$ cat src/rtl/store_write_buffer_pkg.sv
// Shared types and constants for the store write buffer.
package store_write_buffer_pkg;

  // Store size encodings on st_mask.
  localparam logic [2:0] MASK_B  = 3'b000;
  localparam logic [2:0] MASK_H  = 3'b001;
  localparam logic [2:0] MASK_W  = 3'b010;
  // Reserved unsigned-byte encoding; not a legal store size.
  localparam logic [2:0] MASK_BU = 3'b100;

  // Entry addresses are held at this width, zero-extended from the
  // instance address width, so the entry type does not depend on ADDR_W.
  localparam int unsigned WBUF_ADDR_MAX_W = 64;
  localparam int unsigned WBUF_DATA_W     = 32;

  typedef struct packed {
    logic [WBUF_ADDR_MAX_W-1:0] addr;
    logic [WBUF_DATA_W-1:0]     data;
    logic [3:0]                 strb;
  } wbuf_entry_t;

  typedef enum logic {
    IDLE  = 1'b0,
    ISSUE = 1'b1
  } drain_state_t;

endpackage

$ cat src/rtl/wbuf_store_align.sv
// Places LSB-justified store data on its byte lanes and builds the strobe;
// flags illegal size encodings and misaligned halfword/word stores.
module wbuf_store_align
  import store_write_buffer_pkg::*;
(
  input  logic [2:0]  mask,
  input  logic [1:0]  lane,
  input  logic [31:0] wdata,
  output logic [31:0] data,
  output logic [3:0]  strb,
  output logic        illegal
);

  // Lane placement and legality per store size.
  always_comb begin
    data    = '0;
    strb    = '0;
    illegal = 1'b0;
    case (mask)
      MASK_B: begin
        strb = 4'b0001 << lane;
        data = 32'(wdata[7:0]) << {lane, 3'b000};
      end
      MASK_H: begin
        if (lane[0]) begin
          illegal = 1'b1;
        end else if (lane[1]) begin
          strb = 4'b1100;
          data = {wdata[15:0], 16'h0000};
        end else begin
          strb = 4'b0011;
          data = {16'h0000, wdata[15:0]};
        end
      end
      MASK_W: begin
        if (lane != 2'b00) begin
          illegal = 1'b1;
        end else begin
          strb = 4'b1111;
          data = wdata;
        end
      end
      default: illegal = 1'b1;
    endcase
  end

endmodule

$ cat src/rtl/store_write_buffer.sv
// Posted-write FIFO between the write-through cache path and main memory.
// Drains one entry per cycle with a req/ack handshake and forwards
// buffered full-word stores to loads.
module store_write_buffer
  import store_write_buffer_pkg::*;
#(
  parameter int unsigned DEPTH  = 4,
  parameter int unsigned ADDR_W = 32,
  parameter int unsigned DATA_W = 32
) (
  input  logic              clk,
  input  logic              reset,
  input  logic              st_valid,
  input  logic [ADDR_W-1:0] st_addr,
  input  logic [DATA_W-1:0] st_wdata,
  input  logic [2:0]        st_mask,
  output logic              st_ready,
  output logic              st_err,
  input  logic              ld_valid,
  input  logic [ADDR_W-1:0] ld_addr,
  output logic              fwd_hit,
  output logic [DATA_W-1:0] fwd_data,
  output logic              ld_stall,
  output logic              mem_req,
  output logic [ADDR_W-1:0] mem_addr,
  output logic [DATA_W-1:0] mem_wdata,
  output logic [3:0]        mem_wstrb,
  input  logic              mem_ack,
  output logic              empty
);

  localparam int unsigned PTR_W     = (DEPTH > 1) ? $clog2(DEPTH) : 1;
  localparam logic [PTR_W:0] DEPTH_CNT = (PTR_W+1)'(DEPTH);

  wbuf_entry_t              entries [DEPTH];
  logic [DEPTH-1:0]         valid;
  logic [PTR_W-1:0]         head;
  logic [PTR_W-1:0]         tail;
  logic [PTR_W:0]           count;
  logic [PTR_W:0]           count_nxt;
  drain_state_t             state;
  drain_state_t             state_nxt;

  logic [31:0]              al_data;
  logic [3:0]               al_strb;
  logic                     al_illegal;
  logic                     push;
  logic                     pop;
  wbuf_entry_t              new_entry;

  logic [WBUF_ADDR_MAX_W-1:0] ld_word;
  logic [PTR_W-1:0]         fwd_idx;
  logic                     match;
  logic [31:0]              match_data;
  logic [3:0]               match_strb;
  logic                     unused_ld_lanes;

  wbuf_store_align u_align (
    .mask    (st_mask),
    .lane    (st_addr[1:0]),
    .wdata   (st_wdata),
    .data    (al_data),
    .strb    (al_strb),
    .illegal (al_illegal)
  );

  assign st_ready = (count < DEPTH_CNT);
  assign empty    = (count == '0);
  assign push     = st_valid & st_ready & ~al_illegal;
  assign pop      = (state == ISSUE) & mem_ack;

  assign new_entry.addr = WBUF_ADDR_MAX_W'({st_addr[ADDR_W-1:2], 2'b00});
  assign new_entry.data = al_data;
  assign new_entry.strb = al_strb;

  assign mem_req   = (state == ISSUE);
  assign mem_addr  = entries[head].addr[ADDR_W-1:0];
  assign mem_wdata = entries[head].data;
  assign mem_wstrb = entries[head].strb;

  // Occupancy after this cycle's enqueue/pop.
  always_comb begin
    count_nxt = count;
    if (push && !pop) begin
      count_nxt = count + (PTR_W+1)'(1);
    end else if (!push && pop) begin
      count_nxt = count - (PTR_W+1)'(1);
    end
  end

  // FIFO storage, pointers, occupancy and registered store error.
  always_ff @(posedge clk or negedge reset) begin
    if (!reset) begin
      for (int unsigned i = 0; i < DEPTH; i++) begin
        entries[i] <= '0;
      end
      valid  <= '0;
      head   <= '0;
      tail   <= '0;
      count  <= '0;
      st_err <= 1'b0;
    end else begin
      if (push) begin
        entries[tail] <= new_entry;
        valid[tail]   <= 1'b1;
        tail          <= tail + PTR_W'(1);
      end
      if (pop) begin
        valid[head] <= 1'b0;
        head        <= head + PTR_W'(1);
      end
      count  <= count_nxt;
      st_err <= st_valid & al_illegal;
    end
  end

  // Drain state register.
  always_ff @(posedge clk or negedge reset) begin
    if (!reset) begin
      state <= IDLE;
    end else begin
      state <= state_nxt;
    end
  end

  // Drain next-state: issue while entries remain, idle once the last one pops.
  always_comb begin
    state_nxt = state;
    case (state)
      IDLE:    if (count != '0) state_nxt = ISSUE;
      ISSUE:   if (pop && (count_nxt == '0)) state_nxt = IDLE;
      default: state_nxt = IDLE;
    endcase
  end

  assign ld_word         = WBUF_ADDR_MAX_W'(ld_addr);
  assign unused_ld_lanes = ^ld_word[1:0];

  // Walk entries oldest to youngest so the youngest word match is kept.
  always_comb begin
    fwd_idx    = head;
    match      = 1'b0;
    match_data = '0;
    match_strb = '0;
    for (int unsigned k = 0; k < DEPTH; k++) begin
      fwd_idx = head + PTR_W'(k);
      if (valid[fwd_idx] &&
          (entries[fwd_idx].addr[WBUF_ADDR_MAX_W-1:2] == ld_word[WBUF_ADDR_MAX_W-1:2])) begin
        match      = 1'b1;
        match_data = entries[fwd_idx].data;
        match_strb = entries[fwd_idx].strb;
      end
    end
  end

  assign fwd_hit  = ld_valid & match & (match_strb == 4'b1111);
  assign ld_stall = ld_valid & match & (match_strb != 4'b1111);
  assign fwd_data = fwd_hit ? match_data : '0;

endmodule

$ cat config.mk
export PLATFORM = asap7
export DESIGN_NAME = store_write_buffer
export DESIGN_NICKNAME = d
export VERILOG_FILES = /design/src/rtl/store_write_buffer_pkg.sv /design/src/rtl/wbuf_store_align.sv /design/src/rtl/store_write_buffer.sv
export SDC_FILE = /design/constraint.sdc
export NUM_CORES = 1
export LEC_CHECK = 0
export BUFFER_PORTS_ARGS = -buffer_cell BUFx2_ASAP7_75t_R
export CAP_MARGIN = 40
export CORE_UTILIZATION = 55
export CORNER = TC
export CTS_BUF_LIST = BUFx8_ASAP7_75t_R
export DETAILED_ROUTE_END_ITERATION = 10
export PLACE_DENSITY = 0.79
export SYNTH_ARGS = -nofsm -noshare
export SYNTH_HDL_FRONTEND = slang
export SYNTH_SLANG_ARGS = --single-unit
$ cat constraint.sdc
# times in ps, capacitances in fF
create_clock -name clk -period 500 [get_ports clk]
set_clock_uncertainty 10 [all_clocks]
set_input_delay 25 -clock clk [delete_from_list [all_inputs] [get_ports clk]]
set_output_delay 25 -clock clk [all_outputs]
set_load 0.5 [all_outputs]
==> flow_summary.json, run 1 <==
{
  "place.gp.congestion": 0.700,
  "fill_cells": 3079,
  "synth_largest_type_area_fraction": 0.299,
  "avgSynthCellArea_um2": 0.125,
  "critPathCaptureType": "output port",
  "unrepaired_setup_endpoints_after_global_routing": "yes",
  "routed_wirelength_um": 10100,
  "min_period_over_period": 1.34,
  "synth-compound-area-share": 0.315,
  "synthFlopType": "DFFASRHQNx1",
  "place.port_buffers": 205,
  "top_cells_by_area_synth": "DFFASRHQNx1 (30%), AO21x1 (10%), NAND2x1 (7.7%)",
  "first_pass_grt_wire_length_um": 14900,
  "groute.usage.overall": 0.158,
  "finish.utilization": 0.677,
  "irDropWorstVdd_v": 0.00491,
  "timing.final.crit_period_ps": 668,
  "htreeDepth": 2,
  "final_layout_size_suffix_gt1_frac": 0.446,
  "critical_path_peak_fanout": 13,
  "yosysSeqAreaShare": 0.299,
  "power_density_over_cell_area_nw_per_um2": 14000,
  "core_area_um2": 633,
  "switching_share": 0.409,
  "syn-instance-count": 2821,
  "cp_top_family": "simple AND/OR/NAND/NOR gates",
  "synth_adder_area_share": 0,
  "required_ps": 465,
  "ys_async_sr_fraction": 1.00,
  "synth.top_cells.by_count": "AO21x1 (415), NAND2x1 (309), DFFASRHQNx1 (277)",
  "synth_cell_type_count": 43,
  "worstPathBufferInverterCount": 6,
  "fin_ws_ps": -168,
  "power.switching_mw": 2.45,
  "io_pins": 210,
  "tritoncts_num_sinks": 277,
  "synthDominantAreaCellType": "DFFASRHQNx1",
  "maxCapViolCount": 0,
  "xor_xnor_share_of_the_synthesized_area": 0.0365,
  "route.antenna.remaining_nets": 0,
  "clk_root_buffer_cell": "BUFx8",
  "dieArea_um2": 744,
  "avgRoutedWirePerCell_um": 2.62,
  "finalPower_mw": 6.00,
  "insertedDiodeCount": 0,
  "timing.final.hold_violations": 0,
  "violations": "setup timing",
  "path_class": "reg -> out",
  "max_slew.worst_pin.slew_ps": 225,
  "hp-class": "in -> async",
  "syn_area_um2": 351,
  "clockBufferDepth": 3,
  "die_y_um": 27.3,
  "p_leak_nw": 368,
  "setup-violations-final": 34,
  "outcome": "finished with violations",
  "synth-warning-count": 1,
  "crit_path_max_incr_delay_ps": 70,
  "cts-buffers-inserted": 35,
  "synth_comb_area_leader": "compound AO/OA/AOI/OAI gates",
  "synth.most_common_cell": "AO21x1",
  "first_global_vias": 27400,
  "drt-pass1-iter-count": 6,
  "cts.reportedPaths.clkPinSlew_ps": 15,
  "drt-m2-wl_um": 3000,
  "tritoncts": "built",
  "combinational_cell_fraction_of_total_power": 0.700,
  "grt_max_degree": 89,
  "clk-insertion-delay-late_ps": 85,
  "routed-wl-m4_um": 1660,
  "wl_m3_um": 5060,
  "power.share.sequential": 0.206,
  "starting_density_of_the_core": 0.555,
  "maxSlewViolCount": 0,
  "rows": 93,
  "cell_internal_pwr_mw": 3.55,
  "area_growth_pct": 21.9,
  "timing.max_slew.rel_slack": 0.296,
  "startpoint_type": "flop",
  "cp.arrival_ps": 633,
  "grt_remaining_overflow": 0,
  "yosys_register_bits": 277,
  "synth-simple-area-share": 0.279,
  "slowest_stage_cell_crit_path": "DFFASRHQNx1",
  "fmax_mhz": 1500,
  "post-place-ws_ps": -89.5,
  "crit_top_cell": "BUFx6f",
  "routed-via-count": 30900,
  "drt_iter0_drc": 1014,
  "die_w_um": 27.3,
  "drt-vias-per-instance": 8.03,
  "path_cells": "BUFx6f, BUFx6f, INVx5, BUFx6f, AO21x1, AO221x1, AO222x2, OR5x1, NOR3x1, AND4x2, NAND2x1, BUFx6f, AOI21x1, AND5x2, BUFx3",
  "post-route-drc-count": 0,
  "p_clk_frac": 0.094,
  "final.setup.tns_ps": -5532,
  "total_nets_final": 3702,
  "post-dp-hpwl_um": 7230
}
==> registers in the layout, summed over array words and instances (netlist names) <==
name and cells:
tail 2, st_err 1, mem_req 1, head 2, count 3, valid 4, entries 264
==> what timing repair did <==
item,CTS,global route
endpoints found under the hold margin,333,0
endpoints found under the setup margin,42,55
hold buffers,177,0
setup buffers,16,11
cloned,10,3
pin swaps,15,22
==> final timing paths <==
path,start,to,slack [ps],depth (start not counted)
setup reg to reg,count[2]$_DFF_PN0_,entries[264]$_DFFE_PN0P_,98,8
hold / removal,reset,entries[207]$_DFFE_PN0P_,4,5
min in group clk,st_addr[29],entries[365]$_DFFE_PN0P_,4,5
setup / recovery,head[0]$_DFFE_PN0P_,fwd_data[5],-168,15
hold reg to reg,count[1]$_DFF_PN0_,mem_req$_DFF_PN0_,54,1
max in group asynchronous,reset,head[0]$_DFFE_PN0P_,390,5
==> worst register-to-register path, delay by kind of cell (launching register included) <==
kind,cells,stage delay [ps]
buf+inv,3,92
simple gates,4,188
compound gates,1,24
flops,1,80
==> metal layers <==
| layer | global-route usage | share of wire | vias to the layer above |
|---|---|---|---|
| M1 | - | - | 11000 |
| M2 | 0.356 | 0.30 | 16600 |
| M3 | 0.333 | 0.50 | 2921 |
| M4 | 0.0449 | 0.16 | 351 |
| M5 | 0.0364 | 0.035 | 14 |
| M6 | 0 | 0.0011 | 0 |
| M7 | 0 | 0 | - |
==> cell usage in the layout (no fill, tap or decap), types with 142 or more instances in the layout <==
cell type,synthesis,final
AND2x2,273,269
AO21x1,415,402
BUFx2,229,352
BUFx3,16,250
DFFASRHQNx1,277,277
INVx1,136,142
NAND2x1,309,308
NOR2x1,193,192
OA21x2,231,231
TIEHIx1,1,277
==> logic make-up (layout without fill, tap and decap cells) <==
logic type / Yosys count / count (layout)
xor+xnor: 80 / 80
flops: 277 / 277
buf+inv: 387 / 910
other cells: 2 / 279
simple gates: 1029 / 1029
compound gates: 1046 / 1046
==> power by group through the flow <==
stage | combinational, mW | sequential [mW] | clock [mW]
CTS | 4.11 | 1.23 | 0.560
detailed placement | 3.94 | 1.24 | 0
global placement | 3.87 | 1.24 | 0
floorplan | 3.01 | 1.22 | 0
global route | 4.32 | 1.25 | 0.584
finish | 4.20 | 1.24 | 0.561
==> layout make-up <==
cell class / count / area [um2] / share of cell area
timing repair buffer: 712 / 66.3 / 0.155
inverter: 137 / 6.14 / 0.0143
clock buffer: 46 / 8.05 / 0.0188
timing repair inverter: 1 / 0.102 / 0.000238
clock inverter: 14 / 0.802 / 0.00187
tie: 279 / 12.2 / 0.0285
multi-input combinational: 2155 / 223 / 0.521
sequential: 277 / 105 / 0.245
tap: 233 / 6.79 / 0.0159
==> through the flow <==
step	std cells	hold slack [ps]	area, um2
after floorplan	3098	-6.16	365
after global placement	3575	36.2	397
after detailed placement	3579	36.1	398
after CTS	3842	0.141	425
after global routing	3854	0.502	429
final	3854	3.51	429
No activity file was read; power rests on OpenSTA's default activity.
==> inputs of run 2 (changes only) <==
==> constraint.sdc (replaced) <==
# times in ps, capacitances in fF
create_clock -name clk -period 500 [get_ports clk]
set_clock_uncertainty 10 [all_clocks]
set_input_delay 125 -clock clk [delete_from_list [all_inputs] [get_ports clk]]
set_output_delay 125 -clock clk [all_outputs]
set_load 0.5 [all_outputs]
==> run 2 against run 1 <==
The flow still finishes with violations (setup timing); sequential cell count did not move; largest cell class unchanged; first-iteration DRC count is 14% lower; fmax fell by 13%.
==> flow_summary.json, run 2 (synthesis gave the netlist of run 1 again) <==
{
  "outcome": "finished with violations",
  "violations": "setup timing",
  "tritoncts_num_sinks": 277,
  "area_growth_pct": 24.9,
  "timing.final.hold_violations": 0,
  "critPathCaptureType": "output port",
  "power_density_over_cell_area_nw_per_um2": 14600,
  "post-dp-hpwl_um": 7480,
  "min_period_over_period": 1.54,
  "htreeDepth": 2,
  "fin_ws_ps": -268,
  "worstPathBufferInverterCount": 5,
  "place.gp.congestion": 0.710,
  "number_of_flip_flops_in_the_largest_register": 264,
  "clockBufferDepth": 3,
  "timing.max_slew.rel_slack": 0.0638,
  "path_cells": "BUFx3, BUFx12f, BUFx12f, AND2x2, AO21x2, AO32x1, OR5x1, OR5x1, NOR3x1, AND3x1, AO21x1, AO221x2, BUFx3, AND5x2, BUFx3",
  "dieArea_um2": 744,
  "instance_count_on_the_critical_path": 15,
  "drt-pass1-iter-count": 5,
  "max_slew.worst_pin.slew_ps": 300,
  "unrepaired_setup_endpoints_after_global_routing": "yes",
  "crit_top_cell": "BUFx3",
  "starting_density_of_the_core": 0.555,
  "cp.arrival_ps": 633,
  "route.antenna.remaining_nets": 0,
  "largest_register": "entries",
  "clk_root_buffer_cell": "BUFx8",
  "grt_max_degree": 107,
  "setup-violations-final": 79,
  "p_leak_nw": 391,
  "finish.utilization": 0.693,
  "layout_commonest_cell": "BUFx3",
  "tritoncts": "built",
  "routed-via-count": 31500,
  "avgRoutedWirePerCell_um": 2.74,
  "maxSlewViolCount": 0,
  "final.setup.tns_ps": -11122,
  "groute.usage.overall": 0.163,
  "first_global_vias": 27800,
  "required_ps": 365,
  "core_area_um2": 633,
  "irDropWorstVdd_v": 0.00741,
  "slowest_stage_cell_crit_path": "DFFASRHQNx1",
  "top_regs": "entries x264, valid x4, count x3",
  "path_class": "reg -> out",
  "maxCapViolCount": 0,
  "routed_wirelength_um": 10600,
  "insertedDiodeCount": 0,
  "cts.reportedPaths.clkPinSlew_ps": 15,
  "clk-insertion-delay-late_ps": 85,
  "die_w_um": 27.3,
  "routed-wl-m4_um": 1860,
  "fmax_mhz": 1300,
  "cp_top_family": "simple AND/OR/NAND/NOR gates",
  "drt-m2-wl_um": 3060,
  "ff2ff_path_depth": 6,
  "grt_remaining_overflow": 0,
  "startpoint_type": "flop",
  "cts-buffers-inserted": 36,
  "die_y_um": 27.3,
  "timing.hold.ws_ps": 32.6,
  "crit_path_max_incr_delay_ps": 68,
  "fill_cells": 2985,
  "place.port_buffers": 205,
  "hp-class": "in -> async",
  "drt_iter0_drc": 875,
  "drt-vias-per-instance": 8.17,
  "layout_common_cells": "BUFx3 (413), AO21x1 (390), NAND2x1 (304)",
  "critical_path_peak_fanout": 13,
  "wl_m3_um": 5220,
  "post-place-ws_ps": -180,
  "finalPower_mw": 6.41,
  "rows": 93,
  "post-route-drc-count": 0,
  "final_layout_size_suffix_gt1_frac": 0.453,
  "io_pins": 210,
  "timing.final.crit_period_ps": 768,
  "first_pass_grt_wire_length_um": 15300,
  "total_nets_final": 3702
}
-- run 2: cell type report --
cell class | count | area (um2) | share of cell area
inverters | 137 | 6.30 | 0.0143
well taps | 233 | 6.79 | 0.0155
repair inverters | 1 | 0.117 | 0.000266
multi-input cells | 2155 | 225 | 0.511
clock inverters | 17 | 1.15 | 0.00262
clock buffers | 44 | 7.70 | 0.0175
tie cells | 279 | 12.2 | 0.0278
flip-flops and latches | 277 | 105 | 0.239
repair buffers | 711 | 75.2 | 0.171
-- run 2: per-stage QoR --
stage	cell area, um2	instances
after floorplan	365	3098
after global placement	410	3722
after detailed placement	410	3724
after CTS	431	3830
after global routing	439	3854
final	439	3854
-- run 2: path summary, 6_finish.rpt --
kind / from / to / slack [ps]
hold reg to reg: count[1]$_DFF_PN0_ / mem_req$_DFF_PN0_ / 57
max in group asynchronous: reset / entries[7]$_DFFE_PN0P_ / 303
setup / recovery: head[0]$_DFFE_PN0P_ / fwd_data[22] / -268
setup reg to reg: count[2]$_DFF_PN0_ / entries[42]$_DFFE_PN0P_ / 146
hold / removal: reset / entries[230]$_DFFE_PN0P_ / 33
min in group clk: st_addr[25] / entries[261]$_DFFE_PN0P_ / 53
-- run 2: repair_timing --
item	4_1_cts	5_1_grt
resized for setup	179	125
pin swaps	49	34
hold buffers	0	0
gates cloned	22	8
setup endpoints to repair	76	91
setup buffers	24	16
-- run 2: routing by layer --
metal,up-vias,GRT usage,part of all wire
M7,-,0.000830,0.00057
M6,4,0.000840,0.0013
M5,12,0.0397,0.037
M4,387,0.0574,0.18
M3,3110,0.338,0.49
M2,16900,0.362,0.29
M1,11000,-,-
-- run 2: power by group --
| part | switching (mW) | internal (mW) | leakage, nW | total [mW] |
|---|---|---|---|---|
| sequential | 0.231 | 0.994 | 50.2 | 1.23 |
| combinational | 2.09 | 2.53 | 329 | 4.62 |
| clock | 0.258 | 0.308 | 11.7 | 0.566 |
==> inputs of run 3 (changes only) <==
Settings changed: CELL_PAD_IN_SITES_DETAIL_PLACEMENT set to 1, CELL_PAD_IN_SITES_GLOBAL_PLACEMENT set to 1, CORE_UTILIZATION 55 to 45, CTS_CLUSTER_DIAMETER set to 8, PLACE_DENSITY 0.79 to not set, PLACE_DENSITY_LB_ADDON set to 0.1.
==> run 3 against run 2 <==
The flow still finishes with violations (setup timing); die area increased by 21%; count of clock-buffer cells in the layout is 4 higher; sequential power about the same; non-clock buffer count up 13; largest cell class unchanged; largest power group unchanged.
==> flow_summary.json, run 3 (synthesis gave the netlist of run 1 again) <==
{
  "avgRoutedWirePerCell_um": 3.10,
  "top_regs": "entries x264, valid x4, count x3",
  "route.antenna.remaining_nets": 0,
  "cp.arrival_ps": 639,
  "final_layout_size_suffix_gt1_frac": 0.456,
  "combinational_cell_fraction_of_total_power": 0.722,
  "crit_top_cell": "BUFx12f",
  "starting_density_of_the_core": 0.453,
  "layout_commonest_cell": "BUFx3",
  "cts-buffers-inserted": 39,
  "crit_path_max_incr_delay_ps": 63,
  "unrepaired_setup_endpoints_after_global_routing": "yes",
  "critPathCaptureType": "output port",
  "irDropWorstVdd_v": 0.00551,
  "hp-class": "in -> async",
  "tritoncts": "built",
  "grt_max_degree": 103,
  "slowest_stage_cell_crit_path": "DFFASRHQNx1",
  "area_growth_pct": 25.5,
  "cell_internal_pwr_mw": 3.89,
  "die_w_um": 29.9,
  "power_density_over_cell_area_nw_per_um2": 14900,
  "groute.usage.overall": 0.155,
  "clk-insertion-delay-late_ps": 87,
  "number_of_flip_flops_in_the_largest_register": 264,
  "layout_common_cells": "BUFx3 (431), AO21x1 (382), NAND2x1 (304)",
  "grt_remaining_overflow": 0,
  "wl_m3_um": 5580,
  "path_class": "reg -> out",
  "io_pins": 210,
  "outcome": "finished with violations",
  "drt_iter0_drc": 765,
  "post_cts_hold_buffer_count": 0,
  "routed-via-count": 32000,
  "drt-m2-wl_um": 4450,
  "min_period_over_period": 1.55,
  "fmax_mhz": 1290,
  "core_area_um2": 776,
  "tritoncts_num_sinks": 277,
  "p_clk_frac": 0.092,
  "worst-r2r-setup-slack_ps": 165,
  "clockBufferDepth": 3,
  "power.share.sequential": 0.186,
  "maxCapViolCount": 0,
  "violations": "setup timing",
  "first_global_vias": 28900,
  "worstReg2RegEnd": "entries[15]$_DFFE_PN0P_",
  "routed_wirelength_um": 12100,
  "path_cells": "BUFx3, BUFx12f, INVx11, BUFx12f, AO21x2, NOR3x1, OR4x1, OR5x1, OR4x1, NOR3x2, AOI21x1, AOI21x1, BUFx6f, BUFx12f, BUFx12f, AND5x2, BUFx3",
  "place.gp.congestion": 0.673,
  "power.switching_mw": 2.66,
  "regToRegStartpoint": "count[2]$_DFF_PN0_",
  "startpoint_type": "flop",
  "ff2ff_path_depth": 6,
  "place.port_buffers": 205,
  "rows": 103,
  "setup.worst_path.start": "head[0]$_DFFE_PN0P_",
  "clk_root_buffer_cell": "BUFx8",
  "finalPower_mw": 6.55,
  "drt-vias-per-instance": 8.20,
  "timing.max_slew.rel_slack": 0.349,
  "routed-wl-m4_um": 1720,
  "p_leak_nw": 392,
  "maxSlewViolCount": 0,
  "timing.hold.ws_ps": 38.9,
  "first_pass_grt_wire_length_um": 17300,
  "timing.final.hold_violations": 0,
  "max_slew.worst_pin.slew_ps": 208,
  "drt-pass1-iter-count": 4,
  "htreeDepth": 2,
  "post-dp-hpwl_um": 8590,
  "post-route-drc-count": 0,
  "timing.final.crit_period_ps": 774,
  "critical_path_peak_fanout": 8,
  "insertedDiodeCount": 0,
  "dieArea_um2": 897,
  "fin_ws_ps": -274,
  "cts.reportedPaths.clkPinSlew_ps": 15,
  "total_nets_final": 3718,
  "switching_share": 0.407,
  "largest_register": "entries",
  "setup-violations-final": 79,
  "die_y_um": 29.9,
  "worst_setup_ep": "fwd_data[7]",
  "required_ps": 365
}
[run 3: changes by cell type in the layout (fill, tap and decap cells not counted), moves of 6 or more]
cell	before	now
AO21x1	390	382
AO21x2	25	33
BUFx2	148	140
BUFx3	413	431
BUFx8	45	53
INVx1	137	143
[run 3: metrics by stage]
step	instances	utilization	worst slack, ps	instance area [um2]	TNS, ps
after global placement	3761	0.530	-186	411	-7108
after CTS	3879	0.561	-259	435	-10773
after global routing	3901	0.568	-286	441	-12817
after floorplan	3098	-	-114	365	-3777
final	3901	0.568	-274	441	-11936
after detailed placement	3761	0.530	-194	411	-7505
[run 3: power groups by stage]
stage                     combinational, mW  clock [mW]  sequential, mW
after CTS                              4.52       0.606            1.22
after detailed placement               4.19           0            1.23
after global routing                   4.88       0.634            1.24
after floorplan                        3.02           0            1.22
after global placement                 4.14           0            1.22
final                                  4.73       0.602            1.22
[run 3: final cells by class]
class | count | area [um2]
Timing Repair Buffer | 724 | 75.8
Clock buffer | 48 | 8.40
Inverter | 137 | 6.31
Sequential cell | 277 | 105
Timing Repair inverter | 1 | 0.102
Fill cell | 5772 | 335
Clock inverter | 22 | 1.33
Tie cell | 279 | 12.2
Tap cell | 258 | 7.52
Multi-Input combinational cell | 2155 | 224
[run 3: what timing repair did]
action	4_1_cts	5_1_grt
gates cloned	28	8
resized for setup	223	79
pin swaps	49	10
endpoints found under the setup margin	79	93
setup buffers	20	13
[run 3: how the worst min path moves through the flow]
stage                                     to  depth (start not counted)  slack (ps)
floorplan                  mem_req$_DFF_PN0_                          1          53
global placement           mem_req$_DFF_PN0_                          1          55
detailed placement         mem_req$_DFF_PN0_                          1          56
CTS                 entries[146]$_DFFE_PN0P_                          1          37
global route        entries[346]$_DFFE_PN0P_                          1          34
finish              entries[346]$_DFFE_PN0P_                          1          39
[run 3: layer usage]
metal	GRT usage	up-vias	share of wire
M1	-	11100	-
M2	0.386	18200	0.37
M3	0.302	2416	0.46
M4	0.0474	317	0.14
M5	0.0273	6	0.029
M6	0	0	0.00025
M7	0	-	0
[run 3: critical path: cells and delay by family (launching register included)]
| kind | cells | cell delay [ps] |
|---|---|---|
| and+or+nand+nor | 6 | 215 |
| buffers and inverters | 8 | 175 |
| AOI/OAI and AO/OA | 3 | 73 |
| DFF | 1 | 63 |
